--- src/rtl/rgb_frame_reader_pkg.sv ---
// Shared state types and frame constants for the RGB read path.
// The colour-conversion stage imports the same frame geometry from here.
package rgb_frame_reader_pkg;

    localparam logic [17:0] RGB_BASE_ADDR = 18'd146944;
    localparam int          FRAME_WIDTH   = 320;
    localparam int          FRAME_HEIGHT  = 240;
    localparam int          FIFO_DEPTH    = 8;

    typedef enum logic [1:0] {
        S_RD_IDLE,
        S_RD_RUN,
        S_RD_DRAIN,
        S_RD_DONE
    } rd_state_t;

    typedef enum logic {
        S_UP_P0,
        S_UP_P1
    } up_state_t;

    // Two pixels pack into three 16-bit words.
    function automatic int frame_words(input int w, input int h);
        return (w * h * 3) / 2;
    endfunction

endpackage

--- src/rtl/sram_word_fifo.sv ---
// Show-ahead word FIFO between the SRAM read pipe and the pixel unpacker.
// Exposes the two oldest words so a full pixel can be built in one cycle.
module sram_word_fifo
    import rgb_frame_reader_pkg::*;
(
    input  logic        Clock,
    input  logic        Resetn,
    input  logic        i_push,
    input  logic [15:0] i_push_data,
    input  logic [1:0]  i_pop_num,
    output logic [15:0] o_head,
    output logic [15:0] o_next,
    output logic [3:0]  o_count
);

    localparam int AW = $clog2(FIFO_DEPTH);
    localparam int CW = 4;

    logic [15:0]   r_mem [FIFO_DEPTH];
    logic [AW-1:0] r_rd_ptr;
    logic [AW-1:0] r_wr_ptr;
    logic [CW-1:0] r_count;
    logic [AW-1:0] w_rd_ptr_nxt;

    assign w_rd_ptr_nxt = r_rd_ptr + AW'(1);

    always_ff @(posedge Clock) begin
        if (i_push) begin
            r_mem[r_wr_ptr] <= i_push_data;
        end
    end

    always_ff @(posedge Clock or negedge Resetn) begin
        if (!Resetn) begin
            r_rd_ptr <= '0;
            r_wr_ptr <= '0;
            r_count  <= '0;
        end else begin
            if (i_push) begin
                r_wr_ptr <= r_wr_ptr + AW'(1);
            end
            r_rd_ptr <= r_rd_ptr + AW'(i_pop_num);
            r_count  <= r_count + CW'(i_push) - CW'(i_pop_num);
        end
    end

    assign o_head  = r_mem[r_rd_ptr];
    assign o_next  = r_mem[w_rd_ptr_nxt];
    assign o_count = r_count;

endmodule

--- src/rtl/rgb_frame_reader.sv ---
// Streams one packed RGB frame out of SRAM and unpacks it into a
// valid/ready pixel stream with start-of-frame / start-of-line flags.
//
// Reader FSM                    | Unpacker FSM
// state      | meaning          | state   | meaning
// S_RD_IDLE  | wait for Enable  | S_UP_P0 | build even pixel from 2 words
// S_RD_RUN   | issuing reads    | S_UP_P1 | build odd pixel from saved R + 1 word
// S_RD_DRAIN | all reads issued, waiting for last pixel hand-off
// S_RD_DONE  | one-cycle Done pulse
module rgb_frame_reader
    import rgb_frame_reader_pkg::*;
#(
    parameter logic [17:0] RGB_BASE = RGB_BASE_ADDR,
    parameter int          WIDTH    = FRAME_WIDTH,
    parameter int          HEIGHT   = FRAME_HEIGHT
)(
    input  logic        Clock,
    input  logic        Resetn,
    input  logic        Enable,
    output logic [17:0] SRAM_address,
    input  logic [15:0] SRAM_read_data,
    output logic        SRAM_we_n,
    output logic [15:0] SRAM_write_data,
    output logic        pix_valid,
    input  logic        pix_ready,
    output logic [7:0]  pix_R,
    output logic [7:0]  pix_G,
    output logic [7:0]  pix_B,
    output logic        pix_sof,
    output logic        pix_sol,
    output logic        Done
);

    localparam int TOTAL_WORDS = frame_words(WIDTH, HEIGHT);
    localparam int RD_W        = $clog2(TOTAL_WORDS + 1);
    localparam int COL_W       = (WIDTH > 1) ? $clog2(WIDTH) : 1;
    localparam int ROW_W       = (HEIGHT > 1) ? $clog2(HEIGHT) : 1;

    localparam logic [RD_W-1:0]  RD_LOAD  = RD_W'(TOTAL_WORDS - 1);
    localparam logic [COL_W-1:0] COL_LAST = COL_W'(WIDTH - 1);
    localparam logic [ROW_W-1:0] ROW_LAST = ROW_W'(HEIGHT - 1);

    rd_state_t        r_rd_state;
    rd_state_t        w_rd_state_nxt;
    up_state_t        r_up_state;
    up_state_t        w_up_state_nxt;

    logic [17:0]      r_sram_address;
    logic [RD_W-1:0]  r_rd_left;
    logic [1:0]       r_rd_pipe;

    logic [15:0]      w_head;
    logic [15:0]      w_next;
    logic [3:0]       w_count;
    logic [1:0]       w_pop_num;
    logic [4:0]       w_occupancy;
    logic             w_room;
    logic             w_issue;
    logic             w_done;
    logic             w_load;
    logic             w_out_free;
    logic             w_accept;
    logic             w_last_accept;

    logic             r_pix_valid;
    logic             r_pix_last;
    logic             r_sof;
    logic             r_sol;
    logic [7:0]       r_R;
    logic [7:0]       r_G;
    logic [7:0]       r_B;
    logic [7:0]       r_saved_r;
    logic [COL_W-1:0] r_col;
    logic [ROW_W-1:0] r_row;

    sram_word_fifo u_fifo (
        .Clock       (Clock),
        .Resetn      (Resetn),
        .i_push      (r_rd_pipe[1]),
        .i_push_data (SRAM_read_data),
        .i_pop_num   (w_pop_num),
        .o_head      (w_head),
        .o_next      (w_next),
        .o_count     (w_count)
    );

    // Every word already fetched or on its way counts against the 8-word budget,
    // including the pair parked in a stalled output register.
    assign w_occupancy = 5'(w_count) + 5'(r_rd_pipe[0]) + 5'(r_rd_pipe[1])
                       + (r_pix_valid ? 5'd2 : 5'd0);
    assign w_room      = (w_occupancy < 5'(FIFO_DEPTH));

    // ---------------- reader FSM ----------------
    always_ff @(posedge Clock or negedge Resetn) begin
        if (!Resetn) begin
            r_rd_state <= S_RD_IDLE;
        end else begin
            r_rd_state <= w_rd_state_nxt;
        end
    end

    always_comb begin
        w_rd_state_nxt = r_rd_state;
        unique case (r_rd_state)
            S_RD_IDLE:  if (Enable) w_rd_state_nxt = S_RD_RUN;
            S_RD_RUN:   if (w_issue && (r_rd_left == RD_W'(1))) w_rd_state_nxt = S_RD_DRAIN;
            S_RD_DRAIN: if (w_last_accept) w_rd_state_nxt = S_RD_DONE;
            S_RD_DONE:  w_rd_state_nxt = S_RD_IDLE;
            default:    w_rd_state_nxt = S_RD_IDLE;
        endcase
    end

    // The pipe is empty in IDLE, so the first read goes out on the Enable edge.
    always_comb begin
        w_issue = 1'b0;
        w_done  = 1'b0;
        unique case (r_rd_state)
            S_RD_IDLE: w_issue = Enable;
            S_RD_RUN:  w_issue = w_room;
            S_RD_DONE: w_done  = 1'b1;
            default:   ;
        endcase
    end

    always_ff @(posedge Clock or negedge Resetn) begin
        if (!Resetn) begin
            r_sram_address <= '0;
            r_rd_left      <= '0;
            r_rd_pipe      <= '0;
        end else begin
            r_rd_pipe <= {r_rd_pipe[0], w_issue};
            if (w_issue) begin
                if (r_rd_state == S_RD_IDLE) begin
                    r_sram_address <= RGB_BASE;
                    r_rd_left      <= RD_LOAD;
                end else begin
                    r_sram_address <= r_sram_address + 18'd1;
                    r_rd_left      <= r_rd_left - RD_W'(1);
                end
            end
        end
    end

    // ---------------- unpacker FSM ----------------
    assign w_out_free    = !r_pix_valid || pix_ready;
    assign w_accept      = r_pix_valid && pix_ready;
    assign w_last_accept = w_accept && r_pix_last;

    always_ff @(posedge Clock or negedge Resetn) begin
        if (!Resetn) begin
            r_up_state <= S_UP_P0;
        end else begin
            r_up_state <= w_up_state_nxt;
        end
    end

    always_comb begin
        w_up_state_nxt = r_up_state;
        if (w_load) begin
            w_up_state_nxt = (r_up_state == S_UP_P0) ? S_UP_P1 : S_UP_P0;
        end
    end

    always_comb begin
        w_load    = 1'b0;
        w_pop_num = 2'd0;
        unique case (r_up_state)
            S_UP_P0: if (w_out_free && (w_count >= 4'd2)) begin
                w_load    = 1'b1;
                w_pop_num = 2'd2;
            end
            S_UP_P1: if (w_out_free && (w_count >= 4'd1)) begin
                w_load    = 1'b1;
                w_pop_num = 2'd1;
            end
            default: ;
        endcase
    end

    always_ff @(posedge Clock or negedge Resetn) begin
        if (!Resetn) begin
            r_pix_valid <= 1'b0;
            r_pix_last  <= 1'b0;
            r_sof       <= 1'b0;
            r_sol       <= 1'b0;
            r_R         <= '0;
            r_G         <= '0;
            r_B         <= '0;
            r_saved_r   <= '0;
        end else if (w_load) begin
            r_pix_valid <= 1'b1;
            r_sof       <= (r_col == '0) && (r_row == '0);
            r_sol       <= (r_col == '0);
            r_pix_last  <= (r_col == COL_LAST) && (r_row == ROW_LAST);
            if (r_up_state == S_UP_P0) begin
                r_R       <= w_head[15:8];
                r_G       <= w_head[7:0];
                r_B       <= w_next[15:8];
                r_saved_r <= w_next[7:0];
            end else begin
                r_R <= r_saved_r;
                r_G <= w_head[15:8];
                r_B <= w_head[7:0];
            end
        end else if (w_accept) begin
            r_pix_valid <= 1'b0;
        end
    end

    // Position of the next pixel to be built; wraps fully after the last one.
    always_ff @(posedge Clock or negedge Resetn) begin
        if (!Resetn) begin
            r_col <= '0;
            r_row <= '0;
        end else if (w_load) begin
            if (r_col == COL_LAST) begin
                r_col <= '0;
                r_row <= (r_row == ROW_LAST) ? '0 : r_row + ROW_W'(1);
            end else begin
                r_col <= r_col + COL_W'(1);
            end
        end
    end

    assign SRAM_address    = r_sram_address;
    assign SRAM_we_n       = 1'b1;
    assign SRAM_write_data = 16'd0;
    assign pix_valid       = r_pix_valid;
    assign pix_R           = r_R;
    assign pix_G           = r_G;
    assign pix_B           = r_B;
    assign pix_sof         = r_sof;
    assign pix_sol         = r_sol;
    assign Done            = w_done;

endmodule

--- config.mk ---
export PLATFORM = asap7
export DESIGN_NAME = rgb_frame_reader
export DESIGN_NICKNAME = d
export VERILOG_FILES = /design/src/rtl/rgb_frame_reader_pkg.sv /design/src/rtl/sram_word_fifo.sv /design/src/rtl/rgb_frame_reader.sv
export SDC_FILE = /design/constraint.sdc
export NUM_CORES = 1
export LEC_CHECK = 0
export BUFFER_PORTS_ARGS = -buffer_cell BUFx2_ASAP7_75t_R
export CAP_MARGIN = 20
export CORE_AREA = 1 1 15.6 21.6
export CORNER = BC
export CTS_CLUSTER_DIAMETER = 5
export DETAILED_ROUTE_END_ITERATION = 12
export DIE_AREA = 0 0 16.6 22.6
export HOLD_SLACK_MARGIN = 2.0
export PLACE_DENSITY_LB_ADDON = 0.05
export SETUP_SLACK_MARGIN = 15.0
export SKIP_CTS_REPAIR_TIMING = 1
export SLEW_MARGIN = 10
export SYNTH_ARGS = -nofsm -noshare
export SYNTH_HDL_FRONTEND = slang
export SYNTH_HIERARCHICAL = 1
export SYNTH_MINIMUM_KEEP_SIZE = 0
export SYNTH_SLANG_ARGS = --single-unit
--- constraint.sdc ---
# times in ps, capacitances in fF
create_clock -name Clock -period 429 [get_ports Clock]
set_input_delay 42.9 -clock Clock [delete_from_list [all_inputs] [get_ports Clock]]
set_output_delay 42.9 -clock Clock [all_outputs]
set_load 5 [all_outputs]
--- asap7_excerpts/config.mk ---
# Some lines of asap7/config.mk
# The design's config.mk overrides what is set with ?=.
export DONT_USE_CELLS          = *x1p*_ASAP7* *xp*_ASAP7*
export DONT_USE_CELLS          += SDF* ICG*
export MIN_ROUTING_LAYER       ?= M2
export MIN_CLK_ROUTING_LAYER   ?= M4
export MAX_ROUTING_LAYER       ?= M7
--- asap7_excerpts/tech.lef ---
# Some lines of asap7/lef/asap7_tech_1x_201209.lef
LAYER M1
  TYPE ROUTING ;
  DIRECTION VERTICAL ;
  PITCH 0.036 ;
  WIDTH 0.018 ;
END M1
LAYER M2
  TYPE ROUTING ;
  DIRECTION HORIZONTAL ;
  WIDTH 0.018 ;
  PITCH 0.045 0.036 ;
END M2
LAYER M3
  TYPE ROUTING ;
  DIRECTION VERTICAL ;
  PITCH 0.036 ;
  WIDTH 0.018 ;
END M3
LAYER M4
  TYPE ROUTING ;
  DIRECTION HORIZONTAL ;
  PITCH 0.048 ;
  WIDTH 0.024 ;
END M4
LAYER M5
  TYPE ROUTING ;
  DIRECTION VERTICAL ;
  PITCH 0.048 ;
  WIDTH 0.024 ;
END M5
LAYER M6
  TYPE ROUTING ;
  DIRECTION HORIZONTAL ;
  PITCH 0.064 ;
  WIDTH 0.032 ;
END M6
LAYER M7
  TYPE ROUTING ;
  DIRECTION VERTICAL ;
  PITCH 0.064 ;
  WIDTH 0.032 ;
  TYPE ROUTING ;
  DIRECTION VERTICAL ;
END M7
# Some lines of asap7/lef/asap7sc7p5t_28_R_1x_220121a.lef
SITE asap7sc7p5t
  CLASS CORE ;
  SIZE 0.054 BY 0.270 ;
END asap7sc7p5t
--- asap7_excerpts/setRC.tcl ---
# Some lines of asap7/setRC.tcl
# kohm/um and fF/um, for estimates until the routed wires are extracted.
set_layer_rc -layer M2 -resistance 4.62311E-02 -capacitance 1.84542E-01
set_layer_rc -layer M3 -resistance 3.63251E-02 -capacitance 1.53955E-01
set_layer_rc -layer M4 -resistance 2.03083E-02 -capacitance 1.89434E-01
set_layer_rc -layer M5 -resistance 1.93005E-02 -capacitance 1.71593E-01
set_layer_rc -layer M6 -resistance 1.18619E-02 -capacitance 1.76146E-01
set_layer_rc -layer M7 -resistance 1.25311E-02 -capacitance 1.47030E-01
set_wire_rc -signal -resistance 3.23151E-02 -capacitance 1.73323E-01
set_wire_rc -clock -resistance 5.13971E-02 -capacitance 1.44549E-01
--- asap7_excerpts/cells.lib ---
/* An excerpt, not the whole library; the values are those that the flow read. It holds, for a
   selection of cell families, the type with the most total area after synthesis (run 1). Some cells
   of the worst setup path after layout (run 1) are included. Some of that path's arcs have their
   delay table, in full. Further tables are examples, with their first few index points only. Units
   and nominal conditions, the same in each file, are given once. Other cells, attributes and tables
   are omitted. */
/* asap7/lib/NLDM/asap7sc7p5t_AO_RVT_FF_nldm_211120.lib.gz */
library (asap7sc7p5t_AO_RVT_FF_nldm_211120) {
  delay_model : table_lookup;
  capacitive_load_unit (1,ff);
  leakage_power_unit : "1pW";
  time_unit : "1ps";
  voltage_unit : "1V";
  input_threshold_pct_fall : 50;
  input_threshold_pct_rise : 50;
  nom_temperature : 0;
  nom_voltage : 0.77;
  output_threshold_pct_fall : 50;
  output_threshold_pct_rise : 50;
  slew_lower_threshold_pct_fall : 10;
  slew_lower_threshold_pct_rise : 10;
  slew_upper_threshold_pct_fall : 90;
  slew_upper_threshold_pct_rise : 90;
  operating_conditions (PVT_0P77V_0C) {
    process : 1;
    temperature : 0;
    voltage : 0.77;
  }
  power_lut_template (power_template_7x7_x1) {
    variable_1 : input_transition_time;
    variable_2 : total_output_net_capacitance;
  }
  cell (AO21x1_ASAP7_75t_R) {
    area : 0.08748;
    leakage_power () {
      value : 82.0151;
    }
    pin (Y) {
      direction : output;
      function : "(A1 * A2) + (B)";
      internal_power () {
        related_pin : "B";
        when : "(!A1 * !A2)";
        rise_power (power_template_7x7_x1) {
          index_1 ("5, 10");
          index_2 ("0.72, 1.44");
          values ( \
            "0.124563, 0.130423", \
            "0.118582, 0.123404" \
          );
        }
      }
    }
    pin (A1) {
      direction : input;
      capacitance : 0.620008;
    }
    pin (A2) {
      direction : input;
      capacitance : 0.634173;
    }
    pin (B) {
      direction : input;
      capacitance : 0.634463;
    }
  }
}
/* asap7/lib/NLDM/asap7sc7p5t_INVBUF_RVT_FF_nldm_220122.lib.gz */
library (asap7sc7p5t_INVBUF_RVT_FF_nldm_211120) {
  lu_table_template (delay_template_7x7_x1) {
    variable_1 : input_net_transition;
    variable_2 : total_output_net_capacitance;
  }
  cell (INVx1_ASAP7_75t_R) {
    area : 0.04374;
    pin (Y) {
      direction : output;
      function : "!A";
      timing () {
        related_pin : "A";
        timing_sense : negative_unate;
        timing_type : combinational;
        cell_fall (delay_template_7x7_x1) {
          index_1 ("5, 10, 20, 40, 80, 160, 320");
          index_2 ("0.72, 1.44, 2.88, 5.76, 11.52, 23.04, 46.08");
          values ( \
            "4.69356, 6.37879, 9.72935, 16.3992, 29.7051, 56.2699, 109.458", \
            "5.91043, 7.93671, 11.3697, 17.9746, 31.2557, 57.8164, 110.967", \
            "7.4414, 10.1602, 14.3589, 21.2492, 34.4354, 61.0358, 114.182", \
            "9.35102, 13.0167, 18.6943, 27.2499, 40.9069, 67.4718, 120.526", \
            "11.6061, 16.525, 24.021, 35.6269, 53.035, 80.1167, 133.667", \
            "14.0438, 20.6049, 30.6629, 45.8437, 69.4384, 104.651, 159.314", \
            "15.9662, 24.7547, 38.2493, 58.9832, 90.5531, 137.12, 207.424" \
          );
        }
      }
    }
    pin (A) {
      direction : input;
      capacitance : 0.683716;
    }
  }
}
/* asap7/lib/NLDM/asap7sc7p5t_OA_RVT_FF_nldm_211120.lib.gz */
library (asap7sc7p5t_OA_RVT_FF_nldm_211120) {
  lu_table_template (delay_template_7x7_x1) {
    variable_1 : input_net_transition;
    variable_2 : total_output_net_capacitance;
  }
  cell (OA211x2_ASAP7_75t_R) {
    area : 0.11664;
    leakage_power () {
      value : 109.87;
    }
    pin (Y) {
      direction : output;
      function : "(A1 * B * C) + (A2 * B * C)";
    }
    pin (A1) {
      direction : input;
      capacitance : 0.541166;
    }
    pin (A2) {
      direction : input;
      capacitance : 0.570419;
    }
    pin (B) {
      direction : input;
      capacitance : 0.437017;
    }
    pin (C) {
      direction : input;
      capacitance : 0.447261;
    }
  }
  cell (OAI21x1_ASAP7_75t_R) {
    area : 0.11664;
    pin (Y) {
      direction : output;
      function : "(!A1 * !A2) + (!B)";
      timing () {
        related_pin : "A2";
        timing_sense : negative_unate;
        timing_type : combinational;
        cell_rise (delay_template_7x7_x1) {
          index_1 ("5, 10, 20, 40, 80, 160, 320");
          index_2 ("0.72, 1.44, 2.88, 5.76, 11.52, 23.04, 46.08");
          values ( \
            "7.62249, 9.5004, 13.1941, 20.5259, 35.1274, 64.3086, 122.646", \
            "8.79694, 10.7015, 14.4116, 21.754, 36.3768, 65.5727, 123.861", \
            "10.6223, 12.7978, 16.8088, 24.1873, 38.8103, 68.0325, 126.366", \
            "13.2696, 15.9262, 20.5735, 28.794, 43.4584, 72.717, 131.206", \
            "17.2274, 20.5181, 26.2519, 36.0986, 52.9224, 82.4706, 140.835", \
            "23.354, 27.4966, 34.5892, 46.7621, 66.4664, 100.974, 160.968", \
            "32.9131, 38.2257, 47.4283, 62.7154, 87.3468, 128.026, 197.173" \
          );
        }
      }
    }
    pin (A1) {
      direction : input;
      capacitance : 1.23921;
    }
    pin (A2) {
      direction : input;
      capacitance : 1.07892;
    }
    pin (B) {
      direction : input;
      capacitance : 1.37889;
    }
  }
}
/* asap7/lib/NLDM/asap7sc7p5t_SIMPLE_RVT_FF_nldm_211120.lib.gz */
library (asap7sc7p5t_SIMPLE_RVT_FF_nldm_250407) {
  cell (NAND2x1_ASAP7_75t_R) {
    area : 0.08748;
    cell_leakage_power : 73.0228;
    leakage_power () {
      value : 73.0228;
    }
    pin (Y) {
      direction : output;
      function : "(!A) + (!B)";
    }
    pin (A) {
      direction : input;
      capacitance : 1.07898;
    }
    pin (B) {
      direction : input;
      capacitance : 1.08055;
    }
  }
  cell (NOR2x1_ASAP7_75t_R) {
    area : 0.08748;
    cell_leakage_power : 45.8729;
    leakage_power () {
      value : 45.8729;
    }
    pin (Y) {
      direction : output;
      function : "(!A * !B)";
    }
    pin (A) {
      direction : input;
      capacitance : 1.08944;
    }
    pin (B) {
      direction : input;
      capacitance : 1.10419;
    }
  }
}
/* asap7/lib/NLDM/asap7sc7p5t_SEQ_RVT_FF_nldm_220123.lib */
library (asap7sc7p5t_SEQ_RVT_FF_nldm_220123) {
  power_lut_template (passive_power_template_7x1) {
    variable_1 : input_transition_time;
  }
  cell (DFFASRHQNx1_ASAP7_75t_R) {
    area : 0.37908;
    leakage_power () {
      value : 190.671;
    }
    pin (QN) {
      direction : output;
      function : "IQN";
    }
    pin (CLK) {
      direction : input;
      capacitance : 0.503152;
      internal_power () {
        when : "(!D * !RESETN * !SETN * !QN)";
        rise_power (passive_power_template_7x1) {
          index_1 ("5, 10");
          values ( \
            "0.3345, 0.32966" \
          );
        }
      }
    }
    pin (D) {
      direction : input;
      capacitance : 0.623429;
    }
    pin (RESETN) {
      direction : input;
      capacitance : 0.802909;
    }
    pin (SETN) {
      direction : input;
      capacitance : 1.16446;
    }
    ff (IQN,IQNN) {
      clear : "!SETN";
      clocked_on : "CLK";
      next_state : "!D";
      preset : "!RESETN";
    }
  }
}
* Yosys cells after proc, flatten, opt, wreduce, memory -nomap -nowiden *
Memory sizes are Yosys's and may differ from the RTL's.
Cells that the tools add are included.

word-level totals
  flip-flop bits (word level) = 103
  memory bits (writable) = 128
  bits of input ports = 20
  logic and storage cells = 85
  memories = 1

operators by class
  add/sub/neg operators = 12
  $lt $le $gt $ge = 3
  equality and inequality tests = 9
  muxes and demuxes = 25
  bitwise logic cells = 1
  reductions and logical operators = 16

memory list
  name          depth  bits a word  rd ports  clocked after Yosys merged registers in  write ports  RTL line              RTL
  u_fifo.r_mem  8      16           2         0                                        1            sram_word_fifo.sv:19  logic [15:0] r_mem [FIFO_DEPTH];

operators by type and width
  kind                   number
  $mux 8                 4
  $add 18x1->18 const B  1
  $mux 18                1
  $eq 17x1->1 const B    1
  $mux 17                1
  $sub 17x1->17 const B  1
  $mux 2                 5
  $add 9x1->9 const B    1
  $eq 9x9->1 const B     1
  $logic_not 9->1        1
  $mux 1                 9
  $mux 9                 1
  $add 8x1->8 const B    1
  $eq 8x8->1 const B     1
  $logic_not 8->1        1
  $pmux 2 s4             1
  $logic_and 1x1->1      7
  $add 3x1->3 const B    2
  $ne 2x2->1 const B     3
  $add 4x1->5            1
  $add 5x1->5            1
  $add 5x2->5            1
  $lt 5x4->1 const B     1
  $add 4x1->4            1
  other kinds (15)       18

* Logic depth before layout (Yosys ltp) *
Gate-level depths: netlist (run 1).

  word-level depth = 8
  depth in mapped cells = 11
  mapped depth without buffers = 9

* Hierarchy *
Netlist (run 1), hierarchy kept.

by module, submodules not included
  module            instances  cells each  area an instance (um^2)
  sram_word_fifo    1          831         104.232
  rgb_frame_reader  1          530         74.854

* Worst setup path before layout (run 1) *
OpenSTA, ideal clock, no wires.

  kind = reg-to-reg
  start point = register u_fifo.r_count[1], in the netlist u_fifo/o_count[1]
  end point = register u_fifo.r_count[2], in the netlist u_fifo/o_count[2]
  arrival = 266.7 ps
  data required time = 414.3 ps
  slack = 147.6 ps
  cell stages (with the launch flop) = 10
  buffers on the path = 2
  path through = DFFASRHQNx1 > INVx1 > OR3x1 > AND3x1 > BUFx2 > BUFx2 > XNOR2x2 > FAx1 > XNOR2x2 > XNOR2x2

between the ends
  word-level cells in the longest chain between the ends = 5
  elaborated cells on any way between the ends = 9
  classes of those cells = 2 x add/sub; 2 x order compare; 3 x mux; 2 x reduce/logical

ends and longest elaborated chain
  what                    RTL line                 RTL
  from (decl)             sram_word_fifo.sv:22     logic [CW-1:0] r_count;
  from (signal assigned)  sram_word_fifo.sv:43     r_count <= r_count + CW'(i_push) - CW'(i_pop_num);
  $ge 4x2->1              rgb_frame_reader.sv:168  S_UP_P0: if (w_out_free && (w_count >= 4'd2)) begin
  $logic_and 1x1->1       rgb_frame_reader.sv:168
  $mux 2                  rgb_frame_reader.sv:168
  $pmux 2 s2              rgb_frame_reader.sv:167  unique case (r_up_state)
  net w_pop_num[1]        rgb_frame_reader.sv:55   logic [1:0] w_pop_num;
  $sub 4x2->4             sram_word_fifo.sv:43

The timed path passes the listed nets, and every way through them passes these cells.
A chain may end at the register's enable or synchronous reset.

* Worst setup path after layout (run 1) *
  start point = register r_rd_pipe[1]
  end point = register r_sram_address[1], in the netlist SRAM_address[1]

between the ends
  word-level cells in the longest chain between the ends = 4

ends and longest elaborated chain
  what                    RTL line                 RTL
  from (decl)             rgb_frame_reader.sv:50   logic [1:0] r_rd_pipe;
  from (signal assigned)  rgb_frame_reader.sv:131  r_rd_pipe <= {r_rd_pipe[0], w_issue};
  $add 5x1->5             rgb_frame_reader.sv:89   assign w_occupancy = 5'(w_count) + 5'(r_rd_pipe[0]) + 5'(r_rd_pipe[1])
  $add 5x2->5             rgb_frame_reader.sv:90   + (r_pix_valid ? 5'd2 : 5'd0);
  $lt 5x4->1              rgb_frame_reader.sv:91   assign w_room = (w_occupancy < 5'(FIFO_DEPTH));
  $pmux 1 s2              rgb_frame_reader.sv:117  unique case (r_rd_state)
  to (signal assigned)    rgb_frame_reader.sv:137  r_sram_address <= r_sram_address + 18'd1;
  to (decl)               rgb_frame_reader.sv:48   logic [17:0] r_sram_address;

Every way passes these cells.

* Use of the excerpt's cells after synthesis (run 1) *
instances and area
  library cell      number  total area (um^2)
  DFFASRHQNx1       103     39.045
  AO21x1            164     14.347
  NAND2x1           141     12.335
  OA211x2           105     12.247
  NOR2x1            115     10.060
  INVx1             128     5.599
  OAI21x1           32      3.732
  other types (35)  573     81.721
  total             1361    179.086

* Cell delays on the worst setup path of the routed design (run 1) *
Extracted parasitics: loads include the wires, and delays are computed at the effective capacitance, not at the whole load.

launch
  kind = reg-to-reg
  clock arrival at the launching flip-flop = 75.2 ps

arc by arc
  library cell  pins       edge in and out  input wire delay (ps)  slew at the input (ps)  load capacitance (fF)  cell delay (ps)  arrival at the output (ps)
  DFFASRHQNx1   CLK to QN  rise to fall     0.0                    12.0                    0.71                   38.6             113.7
  INVx1         A to Y     fall to rise     0.0                    14.0                    10.59                  33.7             147.4
  OA21x2        A1 to Y    rise to rise     0.5                    67.6                    1.39                   27.9             175.8
  OAI21x1       A1 to Y    rise to fall     0.1                    9.9                     11.52                  27.3             203.2
  OAI21x1       A2 to Y    fall to rise     1.3                    58.7                    17.72                  62.2             266.8
  INVx1         A to Y     rise to fall     1.5                    115.4                   10.83                  57.3             325.5
  AO21x1        A2 to Y    fall to fall     0.6                    81.5                    0.49                   25.9             351.9
  OA211x2       B to Y     fall to fall     0.0                    7.9                     0.79                   25.2             377.1

at the end point
  arrival = 377.2 ps
  data required time = 499.9 ps
  slack = 122.7 ps

==> flow_metrics.py, run 1 <==
metrics = {
    "run_status": {
        "status": "finished, final reports clean",
    },
    "die": {
        "die_x_microns": 16.60,
        "row_count": 76,
        "core_sq_um": 298.1,
        "start_util_pct": 60.08,
        "dieArea_sq_um": 375.2,
        "die_h_microns": 22.60,
        "io_pins": 83,
    },
    "grt": {
        "grt_max_degree": 115,
        "grt_pass1_vias": 10750,
        "grt_pass1_wl_microns": 5293,
        "busiest_layer": "M2",
        "use_m3_pct": 22.90,
        "overflow": 0,
        "m4_usage_pct": 1.940,
        "track_usage_pct": 10.56,
        "grtUsagem2_pct": 24.23,
    },
    "synthesis": {
        "synthDistinctLibCells": 42,
        "syn_area_sq_um": 179.1,
        "yosysTopAreaCell": "DFFASRHQNx1",
        "yosys_warnings": 33,
        "synth.area.top_cells": "DFFASRHQNx1, DFFHQNx1, AO21x1",
        "ys_seq_elements": 231,
        "synth_top_area_share_pct": 21.80,
        "synth_seq_area_share_pct": 42.64,
        "synth_top_flop_cell": "DFFHQNx1",
        "avgSynthCellArea_sq_um": 0.1316,
        "netlist_instances": 1361,
        "synthArstFlopShare_pct": 44.59,
    },
    "layout": {
        "fillers": 1633,
        "fin_cells": 1692,
        "area_delta_synth_final_pct": 10.10,
        "layout_common_cells": "AO21x1, NAND2x1, INVx1, DFFHQNx1, NOR2x1",
        "layout_commonest_cell": "AO21x1",
        "drive_gt1_share_pct": 30.58,
        "antenna_cells": 0,
        "fin_nets": 1539,
    },
    "clock_tree": {
        "cts_buffer_depth": 3,
        "htreeDepth": 1,
        "cts_root_buffer": "BUFx4",
        "clock_latency_ps": 77,
        "numCtsBuffers": 30,
        "clk_pin_slew_ps": 13,
        "cts_tree": "built",
        "cts.sinks": 231,
    },
    "timing": {
        "drv_slew": 0,
        "fmaxAchievable_mhz": 3264,
        "final-hold-violation-count": 0,
        "relSlewSlack_pct": 42.51,
        "fin_crit_ps": 306.3,
        "skew_ps": 5.909,
        "tns_ps": 0,
        "post-route-period-util_pct": 71.41,
        "grt_setup_unrepaired": "no",
        "setup_violations": 0,
        "worstMarginPinSlew_ps": 184.0,
    },
    "route": {
        "detail-route-antenna-nets": 0,
        "wl_per_cell_microns": 1.960,
        "drtPass1Iterations": 4,
        "drt_wl_total_microns": 3316,
        "avgViaCountPerCell": 7.119,
        "drc": 0,
        "drt_iter0_drc": 244,
        "num_vias": 12050,
    },
    "pwr": {
        "p_per_area_mw_per_mm2": 26740,
        "p_leak_nw": 113.0,
        "ir_worst_vdd_v": 0.009503,
    },
    "critical_path": {
        "endpoint_kind": "flop",
        "worst-setup-path-type": "reg -> reg",
        "crit_arrival_ps": 377,
        "timing.critical_path.required_ps": 500,
        "cp_max_fo": 18,
        "startpoint_type": "flop",
    },
    "flow_run": {
        "cap_violations": 0,
    },
    "placement": {
        "gp_congestion": 0.5634,
        "dp_cells": 1600,
        "hpwl_microns": 2165,
        "portBuffers": 65,
    },
    "hold_path": {
        "hold_class": "in -> async",
    },
}
==> registers in the layout (all words and copies together), names as in the netlist <==
name	count
r_col	9
pix_sol	1
r_saved_r	8
u_fifo/r_rd_ptr	3
pix_B	8
r_rd_left	17
SRAM_address	18
pix_valid	1
r_row	8
r_rd_pipe	2
u_fifo/o_count	4
u_fifo/r_mem	128
u_fifo/r_wr_ptr	3
pix_R	8
pix_sof	1
r_rd_state	2
r_up_state	1
pix_G	8
r_pix_last	1
==> through the flow <==
step | setup WS [ps] | area [sq um] | power, W | hold WS (ps) | utilization (%)
4_1_cts | 122.1 | 194.2 | 0.005264 | -16.75 | 65.16
6_report | 122.7 | 197.2 | 0.005272 | 3.356 | 66.15
3_5_place_dp | 124.9 | 185.6 | 0.004455 | 35.78 | 62.25
3_3_place_gp | 128.6 | 185.6 | 0.004434 | 37.01 | 62.25
2_1_floorplan | 147.6 | 184.2 | 0.004210 | 26.00 | -
5_1_grt | 108.5 | 197.2 | 0.005450 | 5.850 | 66.15
==> routing by layer <==
| layer | vias to the layer above | wire length (microns) |
|---|---|---|
| M6 | 0 | 0 |
| M4 | 90 | 275 |
| M5 | 0 | 79 |
| M7 | - | 0 |
| M2 | 6664 | 1260 |
| M3 | 566 | 1701 |
| M1 | 4726 | - |
==> synthesized netlist by cell type, types with 32 or more instances <==
master       count
AO21x1         164
NAND2x1        141
DFFHQNx1       128
INVx1          128
NOR2x1         115
OA211x2        105
DFFASRHQNx1    103
OA21x2          84
BUFx2           78
OR3x1           44
AND2x2          36
OAI21x1         32
OR2x2           32
==> worst max-delay path, cell delays in order, from the launching register on <==
cell and delay [ps]:
DFFASRHQNx1 39, INVx1 34, OA21x2 28, OAI21x1 27, OAI21x1 62, INVx1 57
AO21x1 26, OA211x2 25
==> area by class of cell <==
cell class	instances	area, sq um	share of cell area [%]
tap	152	4.432	2.248
timing repair buffer	118	9.142	4.637
multi-input combinational	884	87.44	44.35
sequential	231	76.37	38.73
tie	120	5.249	2.662
clock inverter	8	0.6561	0.3328
inverter	132	5.876	2.980
clock buffer	47	8.004	4.060
==> power by group <==
| part | switching, W | internal, W |
|---|---|---|
| registers | 0.000320 | 0.00141 |
| logic | 0.00133 | 0.00140 |
| clock network | 0.000321 | 0.000496 |
==> final timing paths <==
path	startpoint	endpoint	slack, ps	cells past startpoint
setup / recovery	r_rd_pipe[1]$_DFF_PN0_	SRAM_address[1]$_DFFE_PN0P_	123	7
max in group asynchronous	Resetn	SRAM_address[16]$_DFFE_PN0P_	317	3
setup reg to reg	r_rd_pipe[1]$_DFF_PN0_	SRAM_address[1]$_DFFE_PN0P_	123	7
min in group Clock	Enable	r_rd_state[0]$_DFFE_PN0P_	11	5
hold / removal	Resetn	pix_sof$_DFFE_PN0P_	3	2
hold reg to reg	r_rd_pipe[0]$_DFF_PN0_	r_rd_pipe[1]$_DFF_PN0_	36	1
==> logic make-up (layout without fill, tap and decap cells) <==
logic type	count (synthesis)	count (layout)	synth area share [%]
buffers and inverters	243	305	8.459
AOI/OAI and AO/OA	417	417	23.94
DFF	231	231	42.64
xor gates and xnor gates	33	33	2.963
other	3	120	0.07327
adders and majority gates	2	2	0.2280
and+or+nand+nor	432	432	21.69
No activity file was read; power rests on OpenSTA's default activity.
==> run 2: changes to the inputs <==
==> constraint.sdc (replaced) <==
# times in ps, capacitances in fF
create_clock -name Clock -period 300 [get_ports Clock]
set_input_delay 30 -clock Clock [delete_from_list [all_inputs] [get_ports Clock]]
set_output_delay 30 -clock Clock [all_outputs]
set_load 5 [all_outputs]
==> run 2 against run 1 <==
  * Wire length increased by 3.9%
  * Count of clock-buffer cells in the layout increased by 2
  * Power increased by 46%
  * Clock skew increased by 0.47 ps
  * Register-to-register slack got worse by 110 ps
  * Worst hold slack improved by 4.0 ps
  * Global-route usage increased by 0.23 points
==> flow_metrics.py, run 2 (synthesis results as in run 1) <==
metrics = {
    "run_status": {
        "status": "finished, final reports clean",
    },
    "layout": {
        "layout_common_cells": "AO21x1, BUFx2, NAND2x1",
        "ff_latch_area_sq_um": 76.37,
        "layout_commonest_cell": "AO21x1",
        "largest_register_ffs": 128,
        "fin_nets": 1585,
        "final_util_pct": 67.63,
        "area_delta_synth_final_pct": 12.56,
        "multiInputGateArea_sq_um": 87.45,
        "antenna_cells": 0,
        "drive_gt1_share_pct": 32.66,
        "largest_register": "u_fifo/r_mem",
        "fillers": 1656,
    },
    "timing": {
        "worstMarginPinSlew_ps": 160.4,
        "skew_ps": 6.378,
        "fin_crit_ps": 289.5,
        "tns_ps": 0,
        "drv_slew": 0,
        "holdWs_ps": 7.389,
        "post-route-period-util_pct": 96.52,
        "layout_setup_ws_ps": 10.45,
        "relSlewSlack_pct": 49.86,
        "fmaxAchievable_mhz": 3454,
        "setup_violations": 0,
        "final-hold-violation-count": 0,
        "grt_setup_unrepaired": "no",
    },
    "route": {
        "drtPass1Iterations": 4,
        "detail-route-antenna-nets": 0,
        "avgViaCountPerCell": 7.039,
        "wl_m3_microns": 1814,
        "wl_m4_microns": 272,
        "drt_iter0_drc": 231,
        "num_vias": 12230,
        "drc": 0,
        "wl_m2_microns": 1281,
        "drt_wl_total_microns": 3446,
        "wl_per_cell_microns": 1.983,
    },
    "die": {
        "row_count": 76,
        "die_h_microns": 22.60,
        "io_pins": 83,
        "dieArea_sq_um": 375.2,
        "start_util_pct": 60.08,
        "die_x_microns": 16.60,
        "core_sq_um": 298.1,
    },
    "placement": {
        "portBuffers": 65,
        "post-place-ws_ps": 25.03,
        "gp_congestion": 0.5679,
        "hpwl_microns": 2267,
    },
    "pwr": {
        "power.internal_w": 0.004854,
        "p_leak_nw": 116.7,
        "ir_worst_vdd_v": 0.01113,
        "p_per_area_mw_per_mm2": 38130,
        "switching_share_pct": 36.85,
        "p_switching_w": 0.002833,
        "p_clk_share_pct": 15.9,
        "power_frac_seq_pct": 32.3,
        "p_comb_share_pct": 51.8,
    },
    "clock_tree": {
        "cts_tree": "built",
        "numCtsBuffers": 30,
        "htreeDepth": 1,
        "clock_latency_ps": 77,
        "cts_root_buffer": "BUFx4",
        "cts.sinks": 231,
        "clk_pin_slew_ps": 12,
        "cts_buffer_depth": 3,
    },
    "grt": {
        "m4_usage_pct": 1.836,
        "grtUsagem2_pct": 24.60,
        "overflow": 0,
        "busiest_layer": "M2",
        "use_m3_pct": 23.71,
        "grt_pass1_vias": 10770,
        "grt_pass1_wl_microns": 5393,
        "grt_max_degree": 115,
        "track_usage_pct": 10.79,
    },
    "critical_path": {
        "crit_arrival_ps": 358,
        "ff2ff_setup_slack_ps": 10,
        "reg2reg_depth": 8,
        "worst-setup-path-type": "reg -> reg",
        "cp_max_fo": 114,
        "r2r_start": "u_fifo/r_rd_ptr[1]$_DFF_PN0_",
        "worstReg2RegEnd": "pix_B[2]$_DFFE_PN0P_",
        "timing.critical_path.required_ps": 369,
        "endpoint_kind": "flop",
        "startpoint": "u_fifo/r_rd_ptr[1]$_DFF_PN0_",
        "startpoint_type": "flop",
    },
    "hold_path": {
        "worstHoldEndpoint": "r_rd_state[0]$_DFFE_PN0P_",
        "hold_class": "in -> reg",
        "min-delay-start": "Enable",
        "holdPathStages": 6,
    },
    "flow_run": {
        "cap_violations": 0,
    },
}
run 2: worst max-delay path by stage:
stage | end | slack (ps) | depth (start not counted)
6_report | pix_B[2]$_DFFE_PN0P_ | 10 | 8
5_1_grt | pix_G[1]$_DFFE_PN0P_ | 15 | 9
4_1_cts | r_row[3]$_DFFE_PN0P_ | 21 | 7
3_5_place_dp | r_row[3]$_DFFE_PN0P_ | 25 | 7
3_3_place_gp | r_row[3]$_DFFE_PN0P_ | 28 | 7
2_1_floorplan | u_fifo/o_count[2]$_DFF_PN0_ | 19 | 9
run 2: power groups by stage:
stage / registers, W / clock network (W) / logic, W
after floorplan: 0.00246 / 0 / 0.00356
after global placement: 0.00251 / 0 / 0.00387
after detailed placement: 0.00251 / 0 / 0.00389
after CTS: 0.00248 / 0.00123 / 0.00390
after global routing: 0.00251 / 0.00127 / 0.00416
final: 0.00248 / 0.00123 / 0.00398
run 2: area by class of cell:
class	instances	share of cell area (%)
flip-flops and latches	231	37.89
multi-input cells	884	43.38
clock inverters	6	0.2314
tie cells	120	2.604
clock buffers	49	4.318
well taps	152	2.199
repair buffers	164	6.466
inverters	132	2.915
run 2: metal layers:
| layer | vias to the layer above | part of all wire [%] |
|---|---|---|
| M1 | 4818 | - |
| M5 | 3 | 2.3 |
| M6 | 0 | 0 |
| M2 | 6749 | 37 |
| M3 | 589 | 53 |
| M7 | - | 0 |
| M4 | 75 | 7.9 |
run 2: critical path, cell delays in order, from the launching register on:
cell and delay (ps):
DFFASRHQNx1 56, BUFx24 32, OA211x2 44, AO21x1 19
OA21x2 20, AND2x2 14, AO21x1 16, AND2x2 14
AO21x1 15
run 2: metrics by stage:
step / area, sq um / power, W / cells
floorplan: 184.2 / 0.006020 / 1478
global placement: 187.1 / 0.006378 / 1610
detailed placement: 187.1 / 0.006401 / 1610
CTS: 196.2 / 0.007615 / 1665
global route: 201.6 / 0.007942 / 1738
finish: 201.6 / 0.007687 / 1738
==> run 3: changes to the inputs <==
--- a/config.mk
+++ b/config.mk
@@ -14,7 +14,7 @@
 export DIE_AREA = 0 0 16.6 22.6
 export HOLD_SLACK_MARGIN = 2.0
 export PLACE_DENSITY_LB_ADDON = 0.05
-export SETUP_SLACK_MARGIN = 15.0
+export REMOVE_ABC_BUFFERS = 1
 export SKIP_CTS_REPAIR_TIMING = 1
 export SLEW_MARGIN = 10
 export SYNTH_ARGS = -nofsm -noshare
==> run 3 against run 2 <==
  * The run now ends with setup timing unresolved
  * Combinational power about the same
  * Sequential power about the same
  * Core utilization decreased by 0.28 points
  * Via count decreased by 0.56%
  * Flip-flop and latch count unchanged
  * Clock power decreased by 7%
  * Worst hold slack got worse by 7.1 ps
  * Critical path type unchanged
  * Critical endpoint is now pix_B[1]$_DFFE_PN0P_
  * Largest power group unchanged
==> flow_metrics.py, run 3 (synthesis results as in run 1) <==
metrics = {
    "grt": {
        "track_usage_pct": 10.50,
        "overflow": 0,
        "grt_pass1_wl_microns": 5283,
        "grt_max_degree": 115,
        "grt_pass1_vias": 10900,
    },
    "timing": {
        "fmaxAchievable_mhz": 3244,
        "tns_ps": -24.70,
        "post-route-period-util_pct": 102.8,
        "worstMarginPinSlew_ps": 201.5,
        "setup_violations": 4,
        "relSlewSlack_pct": 37.04,
        "skew_ps": 5.347,
        "layout_setup_ws_ps": -8.297,
        "fin_crit_ps": 308.3,
        "final-hold-violation-count": 0,
        "drv_slew": 0,
    },
    "clock_tree": {
        "cts.sinks": 231,
        "cts_buffer_depth": 3,
        "htreeDepth": 1,
        "cts_root_buffer": "BUFx4",
        "numCtsBuffers": 29,
        "clock_latency_ps": 75,
        "cts_tree": "built",
        "clk_pin_slew_ps": 12,
    },
    "die": {
        "dieArea_sq_um": 375.2,
        "start_util_pct": 60.08,
        "row_count": 76,
        "core_sq_um": 298.1,
        "die_h_microns": 22.60,
        "die_x_microns": 16.60,
        "io_pins": 83,
    },
    "layout": {
        "ff_latch_area_sq_um": 76.37,
        "layout_common_cells": "AO21x1, BUFx2, NAND2x1",
        "fin_cells": 1734,
        "fin_nets": 1583,
        "layout_commonest_cell": "AO21x1",
        "largest_register_ffs": 128,
        "antenna_cells": 0,
        "drive_gt1_share_pct": 32.43,
        "final_util_pct": 67.35,
        "multiInputGateArea_sq_um": 87.44,
        "fillers": 1658,
        "area_delta_synth_final_pct": 12.10,
        "largest_register": "u_fifo/r_mem",
    },
    "pwr": {
        "ir_worst_vdd_v": 0.01186,
        "p_leak_nw": 115.7,
        "p_per_area_mw_per_mm2": 37700,
    },
    "placement": {
        "hpwl_microns": 2085,
        "gp_congestion": 0.5463,
        "dp_cells": 1609,
        "portBuffers": 65,
    },
    "flow_run": {
        "cap_violations": 0,
    },
    "route": {
        "num_vias": 12170,
        "detail-route-antenna-nets": 0,
        "drtPass1Iterations": 6,
        "drc": 0,
        "drt_iter0_drc": 257,
        "wl_per_cell_microns": 1.914,
        "avgViaCountPerCell": 7.016,
        "drt_wl_total_microns": 3319,
    },
    "critical_path": {
        "startpoint_type": "flop",
        "worstReg2RegEnd": "pix_B[1]$_DFFE_PN0P_",
        "timing.critical_path.required_ps": 368,
        "worst-setup-path-type": "reg -> reg",
        "cp_max_fo": 114,
        "r2r_start": "u_fifo/r_rd_ptr[1]$_DFF_PN0_",
        "reg2reg_depth": 8,
        "crit_arrival_ps": 376,
        "ff2ff_setup_slack_ps": -8,
        "endpoint_kind": "flop",
    },
    "run_status": {
        "violations": "setup timing",
        "status": "complete, but fails checks",
    },
    "hold_path": {
        "hold_class": "in -> async",
    },
}
-- run 3: cell count changes in the layout (fill, tap and decap cells not counted), moves of 2 or more --
cell	delta
BUFx12	+5
BUFx2	+2
BUFx24	-3
BUFx3	-2
BUFx4f	-6
BUFx6f	+2
INVx2	+2
INVx3	-4
-- run 3: worst max path at each step --
stage,from,endpoint,slack (ps),cells after the start
floorplan,u_fifo/r_rd_ptr[1]$_DFF_PN0_,pix_B[0]$_DFFE_PN0P_,-324,8
global placement,r_up_state$_DFFE_PN0P_,r_row[3]$_DFFE_PN0P_,38,6
detailed placement,r_up_state$_DFFE_PN0P_,r_row[3]$_DFFE_PN0P_,37,6
CTS,r_up_state$_DFFE_PN0P_,r_row[3]$_DFFE_PN0P_,30,6
global route,u_fifo/r_rd_ptr[1]$_DFF_PN0_,pix_B[1]$_DFFE_PN0P_,-13,8
finish,u_fifo/r_rd_ptr[1]$_DFF_PN0_,pix_B[1]$_DFFE_PN0P_,-8,8
-- run 3: worst max-delay path: stages (launching register included) --
cell and delay (ps):
DFFASRHQNx1 55, BUFx24 31, OA211x2 56, AO21x1 19, OA21x2 18, AND2x2 14, AO21x1 15, AND2x2 14
AO21x1 16
-- run 3: layer usage --
| layer | GRT usage (%) | share of wire [%] | vias to the layer above | wire, microns |
|---|---|---|---|---|
| M3 | 23.24 | 52 | 551 | 1738 |
| M2 | 23.67 | 38 | 6733 | 1262 |
| M5 | 1.969 | 2.0 | 0 | 66 |
| M6 | 0 | 0 | 0 | 0 |
| M1 | - | - | 4812 | - |
| M7 | 0 | 0 | - | 0 |
| M4 | 1.940 | 7.6 | 69 | 251 |
-- run 3: final cells by class --
| cell class | count | share of cell area, % |
|---|---|---|
| tie | 120 | 2.615 |
| inverter | 132 | 2.927 |
| timing repair buffer | 163 | 6.507 |
| clock buffer | 47 | 3.944 |
| multi-input combinational | 884 | 43.55 |
| clock inverter | 5 | 0.2034 |
| sequential | 231 | 38.04 |
| tap | 152 | 2.208 |
-- run 3: metrics by stage --
stage | setup WS (ps) | hold slack [ps] | area, sq um | power, W
final | -8.297 | 0.2960 | 200.8 | 0.007568
after global routing | -12.83 | 3.885 | 200.8 | 0.007834
after CTS | 30.25 | -42.92 | 195.4 | 0.007489
after detailed placement | 36.53 | 35.33 | 187.1 | 0.006362
after global placement | 38.35 | 35.13 | 187.1 | 0.006337
after floorplan | -324.1 | 13.10 | 174.9 | 0.005972
-- run 3: power by group --
part           switching, W  internal [W]  total (W)
logic               0.00188       0.00208    0.00396
registers          0.000458       0.00202    0.00248
clock network      0.000439      0.000696    0.00114
total               0.00277       0.00479    0.00757
